This design was run with modified .lib files in place of the original ASAP7 PDK's. Gate delays, capacitances and power were changed (see the excerpt below), so these are not the results of the original ASAP7. The PDK's .lef, .gds and wire RC files are unchanged.

### config.mk
export PLATFORM = asap7
export DESIGN_NAME = mem_access_sequencer_flat
export DESIGN_NICKNAME = d
export VERILOG_FILES = /design/src/rtl/mem_access_sequencer_if.sv /design/src/rtl/mem_access_sequencer.sv /design/src/flat_wrapper.sv
export SDC_FILE = /design/constraint.sdc
export NUM_CORES = 1
export LEC_CHECK = 0
export BC_NLDM_LIB_FILES = /design/modified/asap7sc7p5t_AO_RVT_FF_nldm_211120.lib /design/modified/asap7sc7p5t_INVBUF_RVT_FF_nldm_220122.lib /design/modified/asap7sc7p5t_OA_RVT_FF_nldm_211120.lib /design/modified/asap7sc7p5t_SIMPLE_RVT_FF_nldm_211120.lib /design/modified/asap7sc7p5t_SEQ_RVT_FF_nldm_220123.lib
export BUFFER_PORTS_ARGS = -buffer_cell BUFx4_ASAP7_75t_R
export CORE_MARGIN = 1.2
export CORE_UTILIZATION = 57
export CORNER = BC
export DETAILED_ROUTE_END_ITERATION = 16
export GPL_ROUTABILITY_DRIVEN = 0
export GPL_TIMING_DRIVEN = 0
export PLACE_DENSITY = 0.83
export SKIP_LAST_GASP = 1
export SYNTH_ARGS = -nofsm -noshare
export SYNTH_HDL_FRONTEND = slang
export SYNTH_SLANG_ARGS = --single-unit
### constraint.sdc
# times in ps, capacitances in fF
create_clock -name Clk -period 1512 [get_ports Clk]
set_input_delay 302.4 -clock Clk [delete_from_list [all_inputs] [get_ports Clk]]
set_output_delay 302.4 -clock Clk [all_outputs]
set_load 3 [all_outputs]
### src/rtl/mem_access_sequencer_if.sv
// Request/response handshake and main-memory bus bundle for mem_access_sequencer.
// master: execution engine plus memory; slave: the sequencer.
interface mem_access_sequencer_if;
    logic         ReqValid;
    logic         ReqReady;
    logic         ReqWrite;
    logic [11:0]  ReqAddr;
    logic [255:0] ReqWData;
    logic         RspValid;
    logic         RspReady;
    logic         RspWrite;
    logic         RspErr;
    logic [255:0] RspData;
    logic [15:0]  address;
    logic         nRead;
    logic         nWrite;
    logic [255:0] ExeDataOut;
    logic [255:0] MemDataOut;
    logic         Busy;

    modport master (
        output ReqValid, ReqWrite, ReqAddr, ReqWData, RspReady, MemDataOut,
        input  ReqReady, RspValid, RspWrite, RspErr, RspData,
        input  address, nRead, nWrite, ExeDataOut, Busy
    );

    modport slave (
        input  ReqValid, ReqWrite, ReqAddr, ReqWData, RspReady, MemDataOut,
        output ReqReady, RspValid, RspWrite, RspErr, RspData,
        output address, nRead, nWrite, ExeDataOut, Busy
    );
endinterface

### src/rtl/mem_access_sequencer.sv
// Buffers load/store requests in a small FIFO and sequences them onto the
// main-memory bus, returning exactly one response per accepted request.
module mem_access_sequencer #(
    parameter int         FIFO_DEPTH = 2,
    parameter int         MEM_DEPTH  = 9,
    parameter logic [3:0] TARGET     = 4'h0
) (
    input  logic                   Clk,
    input  logic                   Reset,
    mem_access_sequencer_if.slave  bus
);
    localparam int PW = $clog2(FIFO_DEPTH);
    localparam int EW = 1 + 12 + 256;
    localparam logic [11:0] MAX_WORD = 12'(MEM_DEPTH);

    localparam logic [2:0] IDLE       = 3'd0;
    localparam logic [2:0] RD_ISSUE   = 3'd1;
    localparam logic [2:0] RD_CAPTURE = 3'd2;
    localparam logic [2:0] WR_ISSUE   = 3'd3;
    localparam logic [2:0] RSP_HOLD   = 3'd4;

    logic [EW-1:0]  fifo_q [FIFO_DEPTH];
    logic [PW-1:0]  wr_ptr_q, wr_ptr_d;
    logic [PW-1:0]  rd_ptr_q, rd_ptr_d;
    logic [PW:0]    count_q, count_d;
    logic [2:0]     state_q, state_d;
    logic [15:0]    address_q, address_d;
    logic [255:0]   exe_data_q, exe_data_d;
    logic           rsp_valid_q, rsp_valid_d;
    logic           rsp_write_q, rsp_write_d;
    logic           rsp_err_q, rsp_err_d;
    logic [255:0]   rsp_data_q, rsp_data_d;

    logic           full, empty, ready, push, pop;
    logic           head_write, head_err;
    logic [11:0]    head_addr;
    logic [255:0]   head_data;

    assign full  = (count_q == (PW+1)'(FIFO_DEPTH));
    assign empty = (count_q == '0);
    assign ready = !Reset && !full;
    assign push  = bus.ReqValid && ready;

    assign {head_write, head_addr, head_data} = fifo_q[rd_ptr_q];
    assign head_err = (head_addr >= MAX_WORD);

    always_comb begin
        state_d     = state_q;
        address_d   = address_q;
        exe_data_d  = exe_data_q;
        rsp_valid_d = rsp_valid_q;
        rsp_write_d = rsp_write_q;
        rsp_err_d   = rsp_err_q;
        rsp_data_d  = rsp_data_q;
        pop         = 1'b0;

        case (state_q)
            IDLE: pop = !empty;
            RD_ISSUE: state_d = RD_CAPTURE;
            RD_CAPTURE: begin
                state_d     = RSP_HOLD;
                rsp_valid_d = 1'b1;
                rsp_write_d = 1'b0;
                rsp_err_d   = 1'b0;
                rsp_data_d  = bus.MemDataOut;
            end
            WR_ISSUE: begin
                state_d     = RSP_HOLD;
                rsp_valid_d = 1'b1;
                rsp_write_d = 1'b1;
                rsp_err_d   = 1'b0;
                rsp_data_d  = '0;
            end
            RSP_HOLD: begin
                if (bus.RspReady) begin
                    state_d     = IDLE;
                    rsp_valid_d = 1'b0;
                    // Popping on the handshake keeps the 3/2-cycle issue rate.
                    pop         = !empty;
                end
            end
            default: state_d = IDLE;
        endcase

        if (pop) begin
            if (head_err) begin
                state_d     = RSP_HOLD;
                rsp_valid_d = 1'b1;
                rsp_write_d = head_write;
                rsp_err_d   = 1'b1;
                rsp_data_d  = '0;
            end else begin
                state_d   = head_write ? WR_ISSUE : RD_ISSUE;
                address_d = {TARGET, head_addr};
                if (head_write) begin
                    exe_data_d = head_data;
                end
            end
        end

        wr_ptr_d = push ? wr_ptr_q + PW'(1) : wr_ptr_q;
        rd_ptr_d = pop  ? rd_ptr_q + PW'(1) : rd_ptr_q;
        count_d  = count_q + (PW+1)'(push) - (PW+1)'(pop);
    end

    always_ff @(posedge Clk) begin
        if (push) begin
            fifo_q[wr_ptr_q] <= {bus.ReqWrite, bus.ReqAddr, bus.ReqWData};
        end
    end

    always_ff @(posedge Clk or posedge Reset) begin
        if (Reset) begin
            wr_ptr_q    <= '0;
            rd_ptr_q    <= '0;
            count_q     <= '0;
            state_q     <= IDLE;
            address_q   <= '0;
            exe_data_q  <= '0;
            rsp_valid_q <= 1'b0;
            rsp_write_q <= 1'b0;
            rsp_err_q   <= 1'b0;
            rsp_data_q  <= '0;
        end else begin
            wr_ptr_q    <= wr_ptr_d;
            rd_ptr_q    <= rd_ptr_d;
            count_q     <= count_d;
            state_q     <= state_d;
            address_q   <= address_d;
            exe_data_q  <= exe_data_d;
            rsp_valid_q <= rsp_valid_d;
            rsp_write_q <= rsp_write_d;
            rsp_err_q   <= rsp_err_d;
            rsp_data_q  <= rsp_data_d;
        end
    end

    assign bus.ReqReady   = ready;
    assign bus.RspValid   = rsp_valid_q;
    assign bus.RspWrite   = rsp_write_q;
    assign bus.RspErr     = rsp_err_q;
    assign bus.RspData    = rsp_data_q;
    assign bus.address    = address_q;
    assign bus.ExeDataOut = exe_data_q;
    assign bus.nRead      = (state_q != RD_ISSUE);
    assign bus.nWrite     = (state_q != WR_ISSUE);
    assign bus.Busy       = !empty || (state_q != IDLE);
endmodule

### src/flat_wrapper.sv
// flat-port wrapper written by rule: the top's interface ports become plain ports
module mem_access_sequencer_flat 
#(
    parameter int         FIFO_DEPTH = 2,
    parameter int         MEM_DEPTH  = 9,
    parameter logic [3:0] TARGET     = 4'h0
)
  (Clk, Reset, bus_ReqValid, bus_ReqWrite, bus_ReqAddr, bus_ReqWData, bus_RspReady, bus_MemDataOut, bus_ReqReady, bus_RspValid, bus_RspWrite, bus_RspErr, bus_RspData, bus_address, bus_nRead, bus_nWrite, bus_ExeDataOut, bus_Busy);
  mem_access_sequencer_if bus_i ();
  input  logic Clk;
  input  logic Reset;
  input wire logic [$bits(bus_i.ReqValid)-1:0] bus_ReqValid;
  input wire logic [$bits(bus_i.ReqWrite)-1:0] bus_ReqWrite;
  input wire logic [$bits(bus_i.ReqAddr)-1:0] bus_ReqAddr;
  input wire logic [$bits(bus_i.ReqWData)-1:0] bus_ReqWData;
  input wire logic [$bits(bus_i.RspReady)-1:0] bus_RspReady;
  input wire logic [$bits(bus_i.MemDataOut)-1:0] bus_MemDataOut;
  output wire logic [$bits(bus_i.ReqReady)-1:0] bus_ReqReady;
  output wire logic [$bits(bus_i.RspValid)-1:0] bus_RspValid;
  output wire logic [$bits(bus_i.RspWrite)-1:0] bus_RspWrite;
  output wire logic [$bits(bus_i.RspErr)-1:0] bus_RspErr;
  output wire logic [$bits(bus_i.RspData)-1:0] bus_RspData;
  output wire logic [$bits(bus_i.address)-1:0] bus_address;
  output wire logic [$bits(bus_i.nRead)-1:0] bus_nRead;
  output wire logic [$bits(bus_i.nWrite)-1:0] bus_nWrite;
  output wire logic [$bits(bus_i.ExeDataOut)-1:0] bus_ExeDataOut;
  output wire logic [$bits(bus_i.Busy)-1:0] bus_Busy;
  assign bus_i.ReqValid = bus_ReqValid;
  assign bus_i.ReqWrite = bus_ReqWrite;
  assign bus_i.ReqAddr = bus_ReqAddr;
  assign bus_i.ReqWData = bus_ReqWData;
  assign bus_i.RspReady = bus_RspReady;
  assign bus_i.MemDataOut = bus_MemDataOut;
  assign bus_ReqReady = bus_i.ReqReady;
  assign bus_RspValid = bus_i.RspValid;
  assign bus_RspWrite = bus_i.RspWrite;
  assign bus_RspErr = bus_i.RspErr;
  assign bus_RspData = bus_i.RspData;
  assign bus_address = bus_i.address;
  assign bus_nRead = bus_i.nRead;
  assign bus_nWrite = bus_i.nWrite;
  assign bus_ExeDataOut = bus_i.ExeDataOut;
  assign bus_Busy = bus_i.Busy;
  mem_access_sequencer #(.FIFO_DEPTH(FIFO_DEPTH), .MEM_DEPTH(MEM_DEPTH), .TARGET(TARGET)) u_core (.Clk(Clk), .Reset(Reset), .bus(bus_i));
endmodule
### asap7_excerpts/config.mk
# From asap7/config.mk (excerpt)
# A value set with ?= is a default, which the design's own settings replace.
export DONT_USE_CELLS          = *x1p*_ASAP7* *xp*_ASAP7*
export DONT_USE_CELLS          += SDF* ICG*
export PLACE_DENSITY ?= 0.60
export MIN_ROUTING_LAYER       ?= M2
export MIN_CLK_ROUTING_LAYER   ?= M4
export MAX_ROUTING_LAYER       ?= M7
### asap7_excerpts/tech.lef
# From asap7/lef/asap7_tech_1x_201209.lef (excerpt)
LAYER M1
  TYPE ROUTING ;
  DIRECTION VERTICAL ;
  PITCH 0.036 ;
  WIDTH 0.018 ;
END M1
LAYER M2
  TYPE ROUTING ;
  DIRECTION HORIZONTAL ;
  WIDTH 0.018 ;
  PITCH 0.045 0.036 ;
END M2
LAYER M3
  TYPE ROUTING ;
  DIRECTION VERTICAL ;
  PITCH 0.036 ;
  WIDTH 0.018 ;
END M3
LAYER M4
  TYPE ROUTING ;
  DIRECTION HORIZONTAL ;
  PITCH 0.048 ;
  WIDTH 0.024 ;
END M4
LAYER M5
  TYPE ROUTING ;
  DIRECTION VERTICAL ;
  PITCH 0.048 ;
  WIDTH 0.024 ;
END M5
LAYER M6
  TYPE ROUTING ;
  DIRECTION HORIZONTAL ;
  PITCH 0.064 ;
  WIDTH 0.032 ;
END M6
LAYER M7
  TYPE ROUTING ;
  DIRECTION VERTICAL ;
  PITCH 0.064 ;
  WIDTH 0.032 ;
  TYPE ROUTING ;
  DIRECTION VERTICAL ;
END M7
# From asap7/lef/asap7sc7p5t_28_R_1x_220121a.lef (excerpt)
SITE asap7sc7p5t
  CLASS CORE ;
  SIZE 0.054 BY 0.270 ;
END asap7sc7p5t
### asap7_excerpts/setRC.tcl
# From asap7/setRC.tcl (excerpt)
# kohm/um and fF/um, for estimates until the routed wires are extracted.
set_layer_rc -layer M2 -resistance 4.62311E-02 -capacitance 1.84542E-01
set_layer_rc -layer M3 -resistance 3.63251E-02 -capacitance 1.53955E-01
set_layer_rc -layer M4 -resistance 2.03083E-02 -capacitance 1.89434E-01
set_layer_rc -layer M5 -resistance 1.93005E-02 -capacitance 1.71593E-01
set_layer_rc -layer M6 -resistance 1.18619E-02 -capacitance 1.76146E-01
set_layer_rc -layer M7 -resistance 1.25311E-02 -capacitance 1.47030E-01
set_wire_rc -signal -resistance 3.23151E-02 -capacitance 1.73323E-01
set_wire_rc -clock -resistance 5.13971E-02 -capacitance 1.44549E-01
### asap7_excerpts/modified/cells.lib
/* Modified .lib (not the original ASAP7 values) */
/* An excerpt, not the whole library; the values are the modified ones that the flow read. Cells:
   for some kinds of gate, the type with the most total area after synthesis of the first run. It
   also covers part of the worst setup path after synthesis of the first run. Some of that path's
   arcs have their delay table, with only the index points near the path's slews and loads. Where
   several tables fit an arc's edges, the slowest sets its delay; tables that set no delay on this
   path are left out. The other tables are samples, cut to their first index points. Units and
   nominal conditions, the same in each file, are given once. Everything else is left out. */
/* /design/modified/asap7sc7p5t_AO_RVT_FF_nldm_211120.lib (modified) */
library (asap7sc7p5t_AO_RVT_FF_nldm_211120) {
  delay_model : table_lookup;
  capacitive_load_unit (1,ff);
  leakage_power_unit : "1pW";
  time_unit : "1ps";
  voltage_unit : "1V";
  nom_voltage : 0.77;
  lu_table_template (delay_template_7x7_x1) {
    variable_1 : input_net_transition;
    variable_2 : total_output_net_capacitance;
  }
  power_lut_template (power_template_7x7_x1) {
    variable_1 : input_transition_time;
    variable_2 : total_output_net_capacitance;
  }
  cell (AO21x1_ASAP7_75t_R) {
    area : 0.08748;
    leakage_power () {
      value : 61.5113;
    }
    pin (Y) {
      direction : output;
      function : "(A1 * A2) + (B)";
      max_capacitance : 46.08;
      timing () {
        related_pin : "A1";
        timing_sense : positive_unate;
        timing_type : combinational;
        cell_rise (delay_template_7x7_x1) {
          index_1 ("5, 10");
          index_2 ("0.72, 1.44");
          values ( \
            "15.1358, 17.928", \
            "16.2135, 19.0103" \
          );
        }
      }
      internal_power () {
        related_pin : "B";
        when : "(!A1 * !A2)";
        rise_power (power_template_7x7_x1) {
          index_1 ("5, 10");
          index_2 ("0.72, 1.44");
          values ( \
            "0.0759834, 0.079558", \
            "0.072335, 0.0752764" \
          );
        }
      }
    }
    pin (A1) {
      direction : input;
      capacitance : 0.421605;
    }
    pin (A2) {
      direction : input;
      capacitance : 0.431238;
    }
    pin (B) {
      direction : input;
      capacitance : 0.431435;
    }
  }
}
/* /design/modified/asap7sc7p5t_INVBUF_RVT_FF_nldm_220122.lib (modified) */
library (asap7sc7p5t_INVBUF_RVT_FF_nldm_211120) {
  lu_table_template (delay_template_7x7_x1) {
    variable_1 : input_net_transition;
    variable_2 : total_output_net_capacitance;
  }
  power_lut_template (power_template_7x7_x1) {
    variable_1 : input_transition_time;
    variable_2 : total_output_net_capacitance;
  }
  cell (BUFx2_ASAP7_75t_R) {
    area : 0.0729;
    leakage_power () {
      value : 43.4893;
    }
    pin (Y) {
      direction : output;
      function : "A";
      max_capacitance : 92.16;
      timing () {
        related_pin : "A";
        timing_sense : positive_unate;
        timing_type : combinational;
        cell_rise (delay_template_7x7_x1) {
          index_1 ("5, 10, 20");
          index_2 ("1.44, 2.88");
          values ( \
            "12.5763, 14.8429", \
            "14.0875, 16.3483", \
            "16.7655, 19.0122" \
          );
        }
      }
      internal_power () {
        related_pin : "A";
        rise_power (power_template_7x7_x1) {
          index_1 ("5, 10, 20");
          index_2 ("1.44, 2.88");
          values ( \
            "0.171233, 0.179048", \
            "0.166108, 0.172912", \
            "0.161756, 0.16651" \
          );
        }
      }
    }
    pin (A) {
      direction : input;
      capacitance : 0.403929;
    }
  }
  cell (INVx1_ASAP7_75t_R) {
    area : 0.04374;
    leakage_power () {
      value : 21.5267;
    }
    pin (Y) {
      direction : output;
      function : "!A";
      max_capacitance : 46.08;
      timing () {
        related_pin : "A";
        timing_sense : negative_unate;
        timing_type : combinational;
        cell_rise (delay_template_7x7_x1) {
          index_1 ("5, 10, 20");
          index_2 ("11.52, 23.04, 46.08");
          values ( \
            "23.1916, 44.0288, 85.5993", \
            "24.336, 45.113, 86.7447", \
            "26.7111, 47.4397, 89.0493" \
          );
        }
      }
    }
    pin (A) {
      direction : input;
      capacitance : 0.587996;
    }
  }
}
/* /design/modified/asap7sc7p5t_OA_RVT_FF_nldm_211120.lib (modified) */
library (asap7sc7p5t_OA_RVT_FF_nldm_211120) {
  lu_table_template (delay_template_7x7_x1) {
    variable_1 : input_net_transition;
    variable_2 : total_output_net_capacitance;
  }
  cell (OA211x2_ASAP7_75t_R) {
    area : 0.11664;
    leakage_power () {
      value : 109.87;
    }
    pin (Y) {
      direction : output;
      function : "(A1 * B * C) + (A2 * B * C)";
      max_capacitance : 92.16;
    }
    pin (A1) {
      direction : input;
      capacitance : 0.427521;
    }
    pin (A2) {
      direction : input;
      capacitance : 0.450631;
    }
    pin (B) {
      direction : input;
      capacitance : 0.345243;
    }
    pin (C) {
      direction : input;
      capacitance : 0.353336;
    }
  }
  cell (OA21x2_ASAP7_75t_R) {
    area : 0.10206;
    pin (Y) {
      direction : output;
      function : "(A1 * B) + (A2 * B)";
      max_capacitance : 92.16;
      timing () {
        related_pin : "B";
        timing_sense : positive_unate;
        timing_type : combinational;
        when : "(A1 * !A2)";
        cell_rise (delay_template_7x7_x1) {
          index_1 ("160, 320");
          index_2 ("2.88, 5.76");
          values ( \
            "31.5135, 35.8231", \
            "37.8194, 42.4951" \
          );
        }
      }
    }
    pin (A1) {
      direction : input;
      capacitance : 0.488502;
    }
    pin (A2) {
      direction : input;
      capacitance : 0.512307;
    }
    pin (B) {
      direction : input;
      capacitance : 0.502694;
    }
  }
}
/* /design/modified/asap7sc7p5t_SIMPLE_RVT_FF_nldm_211120.lib (modified) */
library (asap7sc7p5t_SIMPLE_RVT_FF_nldm_250407) {
  lu_table_template (delay_template_7x7) {
    variable_1 : input_net_transition;
    variable_2 : total_output_net_capacitance;
  }
  cell (AND4x1_ASAP7_75t_R) {
    area : 0.10206;
    cell_leakage_power : 66.3254;
    leakage_power () {
      value : 66.3254;
    }
    pin (Y) {
      direction : output;
      function : "(A * B * C * D)";
      max_capacitance : 46.08;
      timing () {
        related_pin : "A";
        timing_sense : positive_unate;
        timing_type : combinational;
        cell_rise (delay_template_7x7) {
          index_1 ("5, 10, 20");
          index_2 ("0.72, 1.44, 2.88");
          values ( \
            "16.3695, 18.8509, 23.0162", \
            "17.365, 19.8453, 24.0002", \
            "19.5935, 22.0624, 26.2048" \
          );
        }
      }
    }
    pin (A) {
      direction : input;
      capacitance : 0.440585;
    }
    pin (B) {
      direction : input;
      capacitance : 0.411286;
    }
    pin (C) {
      direction : input;
      capacitance : 0.410114;
    }
    pin (D) {
      direction : input;
      capacitance : 0.422138;
    }
  }
  cell (NAND3x1_ASAP7_75t_R) {
    area : 0.16038;
    cell_leakage_power : 99.3383;
    leakage_power () {
      value : 99.3383;
    }
    pin (Y) {
      direction : output;
      function : "(!A) + (!B) + (!C)";
      max_capacitance : 46.08;
      timing () {
        related_pin : "A";
        timing_sense : negative_unate;
        timing_type : combinational;
        cell_rise (delay_template_7x7) {
          index_1 ("5, 10, 20");
          index_2 ("0.72, 1.44");
          values ( \
            "9.0546, 11.7942", \
            "11.0858, 13.7596", \
            "14.2137, 17.611" \
          );
        }
      }
    }
    pin (A) {
      direction : input;
      capacitance : 0.966062;
    }
    pin (B) {
      direction : input;
      capacitance : 0.939733;
    }
    pin (C) {
      direction : input;
      capacitance : 0.906719;
    }
  }
  cell (NOR2x1_ASAP7_75t_R) {
    area : 0.08748;
    cell_leakage_power : 49.5427;
    leakage_power () {
      value : 49.5427;
    }
    pin (Y) {
      direction : output;
      function : "(!A * !B)";
      max_capacitance : 46.08;
      timing () {
        related_pin : "A";
        timing_sense : negative_unate;
        timing_type : combinational;
        cell_rise (delay_template_7x7) {
          index_1 ("5, 10, 20");
          index_2 ("0.72, 1.44, 2.88");
          values ( \
            "6.17799, 7.89804, 11.2622", \
            "7.28769, 9.06264, 12.4437", \
            "8.71734, 10.8336, 14.5904" \
          );
        }
      }
    }
    pin (A) {
      direction : input;
      capacitance : 0.91513;
    }
    pin (B) {
      direction : input;
      capacitance : 0.92752;
    }
  }
  cell (OR3x1_ASAP7_75t_R) {
    area : 0.08748;
    cell_leakage_power : 64.0699;
    leakage_power () {
      value : 64.0699;
    }
    pin (Y) {
      direction : output;
      function : "(A) + (B) + (C)";
      max_capacitance : 46.08;
      timing () {
        related_pin : "A";
        timing_sense : positive_unate;
        timing_type : combinational;
        cell_rise (delay_template_7x7) {
          index_1 ("5, 10");
          index_2 ("0.72, 1.44, 2.88");
          values ( \
            "6.79016, 8.20495, 10.8567", \
            "7.7467, 9.16327, 11.8202" \
          );
        }
      }
    }
    pin (A) {
      direction : input;
      capacitance : 0.437976;
    }
    pin (B) {
      direction : input;
      capacitance : 0.410835;
    }
    pin (C) {
      direction : input;
      capacitance : 0.433;
    }
  }
  cell (TIEHIx1_ASAP7_75t_R) {
    area : 0.04374;
    cell_leakage_power : 0.432423;
    leakage_power () {
      value : 0.432423;
    }
    pin (H) {
      direction : output;
      function : "1";
    }
  }
  cell (XNOR2x2_ASAP7_75t_R) {
    area : 0.16038;
    cell_leakage_power : 81.8135;
    leakage_power () {
      value : 81.8135;
    }
    pin (Y) {
      direction : output;
      function : "(A * B) + (!A * !B)";
      max_capacitance : 92.16;
      timing () {
        related_pin : "A";
        timing_sense : non_unate;
        timing_type : combinational;
        cell_rise (delay_template_7x7) {
          index_1 ("5, 10");
          index_2 ("1.44, 2.88, 5.76");
          values ( \
            "18.0397, 20.0123, 23.5539", \
            "19.0449, 21.0222, 24.5603" \
          );
        }
      }
    }
    pin (A) {
      direction : input;
      capacitance : 0.833325;
    }
    pin (B) {
      direction : input;
      capacitance : 0.781042;
    }
  }
}
/* /design/modified/asap7sc7p5t_SEQ_RVT_FF_nldm_220123.lib (modified) */
library (asap7sc7p5t_SEQ_RVT_FF_nldm_220123) {
  lu_table_template (delay_template_7x7) {
    variable_1 : input_net_transition;
    variable_2 : total_output_net_capacitance;
  }
  power_lut_template (passive_power_template_7x1) {
    variable_1 : input_transition_time;
  }
  cell (DFFASRHQNx1_ASAP7_75t_R) {
    area : 0.37908;
    leakage_power () {
      value : 120.123;
    }
    pin (QN) {
      direction : output;
      function : "IQN";
      max_capacitance : 46.08;
      timing () {
        related_pin : "CLK";
        timing_sense : non_unate;
        timing_type : rising_edge;
        cell_rise (delay_template_7x7) {
          index_1 ("5, 10, 20");
          index_2 ("0.72, 1.44, 2.88");
          values ( \
            "30.294, 33.1902, 37.9704", \
            "31.5364, 34.4408, 39.2234", \
            "33.7568, 36.6615, 41.4437" \
          );
        }
      }
    }
    pin (CLK) {
      direction : input;
      capacitance : 0.382396;
      internal_power () {
        when : "(!D * !RESETN * !SETN * !QN)";
        rise_power (passive_power_template_7x1) {
          index_1 ("5, 10");
          values ( \
            "0.163905, 0.161533" \
          );
        }
      }
    }
    pin (D) {
      direction : input;
      capacitance : 0.473806;
    }
    pin (RESETN) {
      direction : input;
      capacitance : 0.610211;
    }
    pin (SETN) {
      direction : input;
      capacitance : 0.88499;
    }
    ff (IQN,IQNN) {
      clear : "!SETN";
      clocked_on : "CLK";
      next_state : "!D";
      preset : "!RESETN";
    }
  }
}
The following results are with the modified .lib, not the original.
; ---- Word level (Yosys, flattened, before mapping)
; Memory sizes are Yosys's and may differ from the RTL's.
; Cells that the tools add are included.
[totals]
ff_bits = 534
ramBits = 538
in_bits = 529
output_inout_bits = 535
word_cells = 61
mem_count = 1
[mem_list]
columns = memory, words, word_bits, rd, rd_clocked_by_memory_dff, write_ports, line_no
row1 = u_core.fifo_q, 2, 269, 1, 0, 1, mem_access_sequencer.sv:22  ; logic [EW-1:0] fifo_q [FIFO_DEPTH];
[classes]
add_sub_neg = 4
magnitude_cmp = 1
n_eq_ne = 9
mux = 22
n_bitwise = 1
reduce_logical = 13
[ops]
columns = cell, n
row1 = 256-bit two-way mux, 2
row2 = 256-bit one-hot mux with 2 select lines, 1
row3 = "12-bit by 4-bit >= comparator with 1-bit output, second input constant", 1
row4 = 3-bit one-hot mux with 4 select lines, 1
row5 = 1-bit two-way mux, 11
row6 = 3-bit two-way mux, 3
row7 = "3-bit by 2-bit == test with 1-bit output, second input constant", 2
row8 = "3-bit by 2-bit != test with 1-bit output, second input constant", 2
row9 = 1-bit one-hot mux with 2 select lines, 3
row10 = 2-bit AND reduction, 2
row11 = "3-bit by 1-bit == test with 1-bit output, second input constant", 1
row12 = "3-bit == test, second input constant", 1
row13 = 1-bit logical NOT, 3
row14 = 3-bit logical NOT, 1
row15 = "3-bit by 1-bit != test with 1-bit output, second input constant", 1
row16 = 3-bit AND reduction, 1
row17 = 3-bit nonzero test, 1
row18 = "1-bit adder, second input constant", 2
row19 = 2-bit by 1-bit adder with 2-bit output, 1
row20 = "2-bit == test, second input constant", 1
row21 = 1-bit logical AND, 2
row22 = 2-bit logical NOT, 1
row23 = 2-bit two-way mux, 1
row24 = "2-bit by 1-bit != test with 1-bit output, second input constant", 1
row25 = other kinds (4), 4

; ---- Logic depth before layout (Yosys ltp)
; Gate-level depths: netlist of the first run.
[logic_depth]
ltp_word = 6
depth_mapped = 9
ltp_nobuf = 5

; ---- Least setup slack after synthesis of the first run
; OpenSTA, ideal clock, no wires.
[synth_timing]
path_kind = input to output
start = input Reset
end = output bus_ReqReady
arrival_time_ps = 970.4
t_required_ps = 1209.6
slack_ps = 239.2
path_stages = 2
n_path_buf = 0
path_cell_list = INVx1 -> OA21x2
[synth_via]
elab_chain_len = 2
[synth_rtl]
columns = item, line_no
row1 = "start, declared", flat_wrapper.sv:11  ; input logic Reset;
row2 = 1-bit logical NOT, mem_access_sequencer.sv:41  ; assign ready = !Reset && !full;
row3 = 1-bit logical AND, mem_access_sequencer.sv:41
row4 = "end, declared", flat_wrapper.sv:18  ; output wire logic [$bits(bus_i.ReqReady)-1:0] bus_ReqReady;
; No other way between the ends.

; ---- Final worst setup path of the first run
; Same ends and word-level chain as after synthesis.

; ---- The excerpt's cells in the synthesized netlist of the first run
[synth_cells_by_type]
columns = lib_cell, n, total_area_um2
row1 = DFFASRHQNx1, 534, 202.429
row2 = AO21x1, 804, 70.334
row3 = BUFx2, 910, 66.339
row4 = NOR2x1, 540, 47.239
row5 = AND4x1, 260, 26.536
row6 = INVx1, 540, 23.620
row7 = XNOR2x2, 3, 0.481
row8 = OR3x1, 5, 0.437
row9 = OA211x2, 3, 0.350
row10 = NAND3x1, 2, 0.321
row11 = OA21x2, 3, 0.306
row12 = TIEHIx1, 1, 0.044
row13 = other types (16), 1623, 267.878
row14 = total, 5228, 706.314

; ---- Cell delays on the worst setup path before layout of the first run
; OpenSTA, ideal clock, no wires.
[synth_launch]
path_kind = input to output
port_arrival_ps = 302.4
[synth_path_arcs]
columns = lib_cell, arc, edges, in_slew_ps, load_fF, cell_delay_ps
row1 = INVx1, A->Y, fall->rise, 0.0, 326.70, 590.0
row2 = OA21x2, B->Y, rise->rise, 1332.1, 3.00, 78.0
[synth_capture]
arrival_time_ps = 970.4
t_required_ps = 1209.6
slack_ps = 239.2

The following results are with the modified .lib, not the original.
==> reports/metrics.csv, run 1 <==
stage;metric;value;unit
clock_network;cts_resized;0;
worst_setup_path;ff2ff_setup_slack;1249;ps
global_routing;grt_usage;18.24;%
outcome;run_status;complete, no violations;
yosys;ys_warn_count;1;
clock_network;cts_tree;done;
global_routing;grt_overflow_total;0;
yosys;syn_inst;5228;
drt;drc;0;
worst_setup_path;rr_startpoint;u_core.rd_ptr_q;
timing;fin_crit;745.9;ps
drt;avgViaCountPerCell;7.377;
clock_network;cts_buffers;67;
floorplan;core_region_area;0.001224;mm^2
floorplan;fp.dieH;37.60;um
drt;avgRoutedWirePerCell;3.054;um
clock_network;h-tree-depth;3;
timing;final.setup.worst_slack;766.1;ps
timing;finalCritPeriodShare;49.33;%
yosys;synth_top_area_share;28.66;%
worst_setup_path;rr_worst_depth;9;
worst_setup_path;cpMaxStageDelayCell;OA21x2;
worst_setup_path;cp.required;1210;ps
yosys;ys_seq_area_share;50.87;%
worst_setup_path;cp_common_cell;BUFx4;
timing;setup_viol;0;
floorplan;dieArea;0.001414;mm^2
yosys;netlist_top_cells_area;DFFASRHQNx1, DFFHQNx1, AO21x1, BUFx2, NOR2x1;
clock_network;insertion_delay;70;ps
yosys;ys_top_cells_by_count;BUFx2, AO21x1, INVx1, NOR2x1, DFFHQNx1;
clock_network;clk_pin_slew;12;ps
clock_network;cts_buffer_depth;3;
floorplan;initial_core_util;57.69;%
final_layout;areaGrowthSynthToFinish;24.10;%
worst_setup_path;path_depth;5;
yosys;syn_area_per_cell;0.1351;um^2
clock_network;cts_setup_buffers;0;
timing;finClkSkew;6.935;ps
placement;dpl.hpwl;17760;um
drt;drt_iter0_drc;1201;
job;drv_cap;0;
drt;vias;53660;
drt;ant_nets;0;
final_layout;fin_nets;7427;
worst_setup_path;endpoint;bus_ReqReady;
timing;finalHoldViolations;0;
placement;dpl_worst_slack;803.7;ps
global_routing;grt_max_degree;98;
yosys;async_flop_share;49.81;%
final_layout;n_antenna_cell;0;
placement;portBuffers;1059;
timing;fin_setup_tns;0;ps
floorplan;rows;129;
timing;worst_pin_slew;235.9;ps
worst_setup_path;worstReg2RegEnd;u_core.bus.ExeDataOut[144];
yosys;syn_area;706.3;um^2
clock_network;clkSinkCount;1072;
worst_setup_path;worstSetupEndpointType;primary output;
yosys;synth.distinct_cells;28;
clock_network;clock-root-buffer;BUFx8;
floorplan;die_x;37.60;um
worst_setup_path;arrival;444;ps
floorplan;io_pins;1064;
timing;drv_slew;0;
worst_setup_path;cp_num_buf_inv;4;
worst_setup_path;crit_chain;BUFx4, INVx3, BUFx16f, OA21x2, BUFx4;
worst_setup_path;slowest_delay;30;ps
final_layout;nFillCells;6050;
worst_setup_path;cp-startpoint;Reset;
timing;slew_headroom;26.28;%
worst_setup_path;start_kind;input pin;
timing;clock.fmax;1.341;GHz
worst_setup_path;path_max_fanout;78;
power_and_ir_drop;power_density;4950;mW/mm^2
power_and_ir_drop;vdd_drop_max;1.545;mV
power_and_ir_drop;power;4.339;mW
power_and_ir_drop;p_leak;355.0;nW
yosys;ys.flop_type;DFFHQNx1;
timing;rsz0062_at_grt;false;
worst_setup_path;crit_family;buffers and inverters;
final_layout;layout-drive-gt1-share;38.24;%
worst_hold_path;hold_class;register to register;
drt;totalWireLength;22220;um
drt;firstDrtPassIters;4;
yosys;ys_ff_latch;1072;
worst_setup_path;path_class;input pin to primary output;
yosys;yosysMostFrequentCell;BUFx2;
clock_network;hold_buffers;0;
global_routing;grt_pass1_vias;46850;
yosys;yosysTopAreaCell;DFFASRHQNx1;
global_routing;grt_pass1_wl;30750;um
## layout by cell type, fill, tap and decap left out, drive strengths merged
cell	netlist	final
DFFASRHQN	534	534
OA21	3	3
AND4	260	260
OA211	3	3
AO21	805	805
OR3	5	5
CKINVDC	0	1
AO211	1	1
AND5	4	4
BUF	1183	2347
OR4	1	1
NAND3	2	2
XNOR2	3	3
TIEHI	1	534
TIELO	1	4
AO31	1	1
AND2	274	274
AND3	6	6
AOI21	264	264
DFFHQN	538	538
OA22	1	1
NAND2	2	2
AO32	256	256
INV	540	562
NOR2	540	540
## cell families (layout without fill, tap and decap cells)
family          count (synthesis)  count (layout)  share of synthesized area [%]
xor+xnor                        3               3                        0.06812
other cells                     2             538                        0.01239
simple gates                 1094            1094                          14.13
buf+inv                      1723            2910                          16.18
compound gates               1334            1334                          18.74
flops                        1072            1072                          50.87
## per-stage QoR
step	util (%)	hold WS, ps	instance area [um^2]	std cells
6_report	71.59	33.03	876.6	7274
5_1_grt	71.59	33.80	876.6	7274
4_1_cts	71.59	33.21	876.6	7274
3_5_place_dp	69.36	33.06	849.2	7152
3_3_place_gp	69.20	32.87	847.3	7146
2_1_floorplan	-	31.78	729.8	5764
## worst register-to-register path: stages (launching register included)
cell	delay, ps
DFFASRHQNx1	40
INVx1	6
BUFx2	24
AO21x1	29
AO31x2	23
BUFx2	27
BUFx2	36
BUFx2	35
AND4x1	18
AOI21x1	11
## final cells by class
type | instances | area, um^2 | area share [%]
buffer | 1183 | 90.63 | 10.34
clock buffer | 99 | 25.38 | 2.896
clock inverter | 23 | 1.968 | 0.2245
inverter | 540 | 23.65 | 2.698
multi-input combinational | 2431 | 232.7 | 26.54
sequential | 1072 | 359.3 | 40.99
tap | 323 | 9.419 | 1.074
tie | 538 | 23.53 | 2.685
timing repair buffer | 1065 | 110.0 | 12.55
## how the worst min path moves through the flow
| stage | from | endpoint | cells past startpoint |
|---|---|---|---|
| final | u_core.bus.ExeDataOut[244] | u_core.bus.ExeDataOut[244] | 1 |
| after global routing | u_core.bus.ExeDataOut[177] | u_core.bus.ExeDataOut[177] | 1 |
| after CTS | u_core.bus.ExeDataOut[11] | u_core.bus.ExeDataOut[11] | 1 |
| after detailed placement | u_core.bus.ExeDataOut[11] | u_core.bus.ExeDataOut[11] | 1 |
| after global placement | u_core.bus.ExeDataOut[236] | u_core.bus.ExeDataOut[236] | 1 |
| after floorplan | u_core.bus.address[3] | u_core.bus.address[3] | 1 |
## registers in the layout, indices dropped and copies added (netlist names)
signal                 flops
u_core.bus.ExeDataOut    256
u_core.bus.RspData       256
u_core.bus.RspErr          1
u_core.bus.RspValid        1
u_core.bus.RspWrite        1
u_core.bus.address        12
u_core.count_q             2
u_core.fifo_q            538
u_core.rd_ptr_q            1
u_core.state_q             3
u_core.wr_ptr_q            1
## power by group
group / total [mW] / switching (mW) / internal, mW / leakage [nW]
Combinational: 2.44 / 1.24 / 1.21 / 249
Clock: 0.680 / 0.323 / 0.356 / 13.3
Sequential: 1.22 / 0.265 / 0.950 / 92.4
## metal layers
layer	wire [um]	global-route usage, %
M4	4533	12.11
M7	22	0.1456
M6	132	0.7856
M2	6063	36.17
M5	1500	6.756
M3	9965	34.94
Note: power is estimated with default switching activity, not from simulation.
==> run 2: changes to the inputs <==
==> constraint.sdc (replaced) <==
# times in ps, capacitances in fF
create_clock -name Clk -period 700 [get_ports Clk]
set_input_delay 140 -clock Clk [delete_from_list [all_inputs] [get_ports Clk]]
set_output_delay 140 -clock Clk [all_outputs]
set_load 3 [all_outputs]
The following results are with the modified .lib, not the original.
==> reports/metrics.csv, run 2 (synthesized netlist as in run 1, its figures left out) <==
stage;metric;value;unit
global_routing;grt_pass1_wl;30740;um
clock_network;clock-root-buffer;BUFx8;
floorplan;fp.dieH;37.60;um
worst_hold_path;hold-path-endpoint;u_core.bus.ExeDataOut[239];
worst_setup_path;path_max_fanout;101;
clock_network;insertion_delay;70;ps
timing;worst_pin_slew;327.0;ps
worst_setup_path;worstSetupEndpointType;primary output;
clock_network;hold_buffers;0;
worst_hold_path;worstHoldPathCells;1;
timing;slew_headroom;-2.193;%
job;drv_cap;0;
worst_setup_path;ff2ff_setup_slack;438;ps
worst_setup_path;rr_startpoint;u_core.rd_ptr_q;
power_and_ir_drop;p_leak;355.0;nW
timing;fin_setup_tns;0;ps
worst_setup_path;cpMaxStageDelayCell;BUFx16f;
worst_setup_path;arrival;350;ps
timing;setup_viol;0;
worst_setup_path;crit_chain;BUFx4, INVx6, BUFx16f, BUFx16f, BUFx16f, OA21x2, BUFx4;
worst_setup_path;cp_common_cell;BUFx16f;
global_routing;grt_max_degree;147;
worst_setup_path;path_class;input pin to primary output;
timing;finalCritPeriodShare;69.94;%
timing;finClkSkew;6.021;ps
final_layout;fin_nets;7425;
worst_setup_path;cp.required;560;ps
drt;firstDrtPassIters;4;
final_layout;final_cell_mix;BUFx4, BUFx2, AO21x1;
clock_network;cts_resized;0;
global_routing;grt_overflow_total;0;
placement;dpl.hpwl;17680;um
drt;drt_iter0_drc;1235;
global_routing;grt_pass1_vias;46780;
drt;ant_nets;0;
clock_network;h-tree-depth;3;
timing;rsz0062_at_grt;false;
drt;drc;0;
worst_setup_path;slowest_delay;33;ps
clock_network;cts_tree;done;
final_layout;post-route-util;71.62;%
power_and_ir_drop;vdd_drop_max;3.430;mV
worst_hold_path;hold_class;register to register;
timing;fin_crit;489.6;ps
worst_hold_path;hp-start;u_core.bus.ExeDataOut[239];
final_layout;layout-drive-gt1-share;38.20;%
final_layout;layout_commonest_cell;BUFx4;
final_layout;largest_reg_flops;538;
floorplan;initial_core_util;57.69;%
final_layout;largest_register;u_core.fifo_q;
placement;portBuffers;1059;
worst_setup_path;start_kind;input pin;
floorplan;io_pins;1064;
final_layout;n_antenna_cell;0;
floorplan;rows;129;
worst_setup_path;rr_worst_depth;9;
worst_setup_path;worstReg2RegEnd;u_core.bus.ExeDataOut[80];
global_routing;grt_usage;18.22;%
timing;clock.fmax;2.043;GHz
drt;avgRoutedWirePerCell;3.050;um
clock_network;clk_pin_slew;10;ps
outcome;failed_checks;slew limit;
floorplan;dieArea;0.001414;mm^2
clock_network;cts_buffer_depth;3;
clock_network;cts_buffers;66;
power_and_ir_drop;power_density;10700;mW/mm^2
timing;finalHoldViolations;0;
drt;avgViaCountPerCell;7.324;
floorplan;die_x;37.60;um
drt;vias;53250;
clock_network;clkSinkCount;1072;
final_layout;areaGrowthSynthToFinish;24.15;%
timing;drv_slew;25;
drt;totalWireLength;22180;um
floorplan;core_region_area;0.001224;mm^2
clock_network;cts_setup_buffers;0;
outcome;run_status;finished, violations left;
[run 2: cell types whose count changed in the layout (fill, tap and decap cells not counted), sizes merged]
cell	change
CKINVDC	+2
INV	-8
BUF	+3
[run 2: worst max-delay path by stage]
stage	from	end	slack, ps	depth (start not counted)
final	Reset	bus_ReqReady	210	7
after global routing	Reset	bus_ReqReady	170	7
after CTS	Reset	bus_ReqReady	237	6
after detailed placement	Reset	u_core.fifo_q[1][105]	221	12
after global placement	Reset	u_core.fifo_q[1][77]	-152	10
after floorplan	Reset	u_core.fifo_q[1][7]	55	9
[run 2: cell type report]
cell class	count	area (um^2)
flip-flops and latches	1072	359.3
fillers	6219	347.5
multi-input cells	2431	232.7
repair buffers	1064	109.8
plain buffers	1183	90.63
clock buffers	103	25.98
inverters	540	23.69
tie cells	538	23.53
well taps	323	9.419
clock inverters	17	1.881
[run 2: stage by stage]
step	total power [mW]	area [um^2]	instances	hold slack [ps]	worst slack, ps
floorplan	6.242	729.8	5764	31.78	54.79
global placement	7.783	847.3	7146	32.83	-152.5
detailed placement	7.849	848.7	7150	33.07	220.9
CTS	9.326	876.6	7270	33.28	236.9
global route	9.700	876.9	7271	33.76	169.6
finish	9.381	876.9	7271	33.00	210.4
[run 2: worst max-delay path: cells and delay by family]
kind,cells,cell delay (ps)
buf+inv,6,120
compound gates,1,26
[run 2: routing by layer]
layer	global-route usage, %	vias up	routed length [um]
M7	0.08659	-	12
M6	0.7110	2	114
M5	8.089	38	1757
M4	11.91	921	4349
M3	34.35	4646	9826
M2	35.89	28440	6115
M1	-	19210	-
[run 2: where the power goes]
| part | total [mW] | switching [mW] | internal [mW] | leakage (nW) |
|---|---|---|---|---|
| Sequential | 2.62 | 0.572 | 2.05 | 92.4 |
| Combinational | 5.29 | 2.68 | 2.61 | 249 |
| Clock | 1.47 | 0.685 | 0.783 | 13.3 |
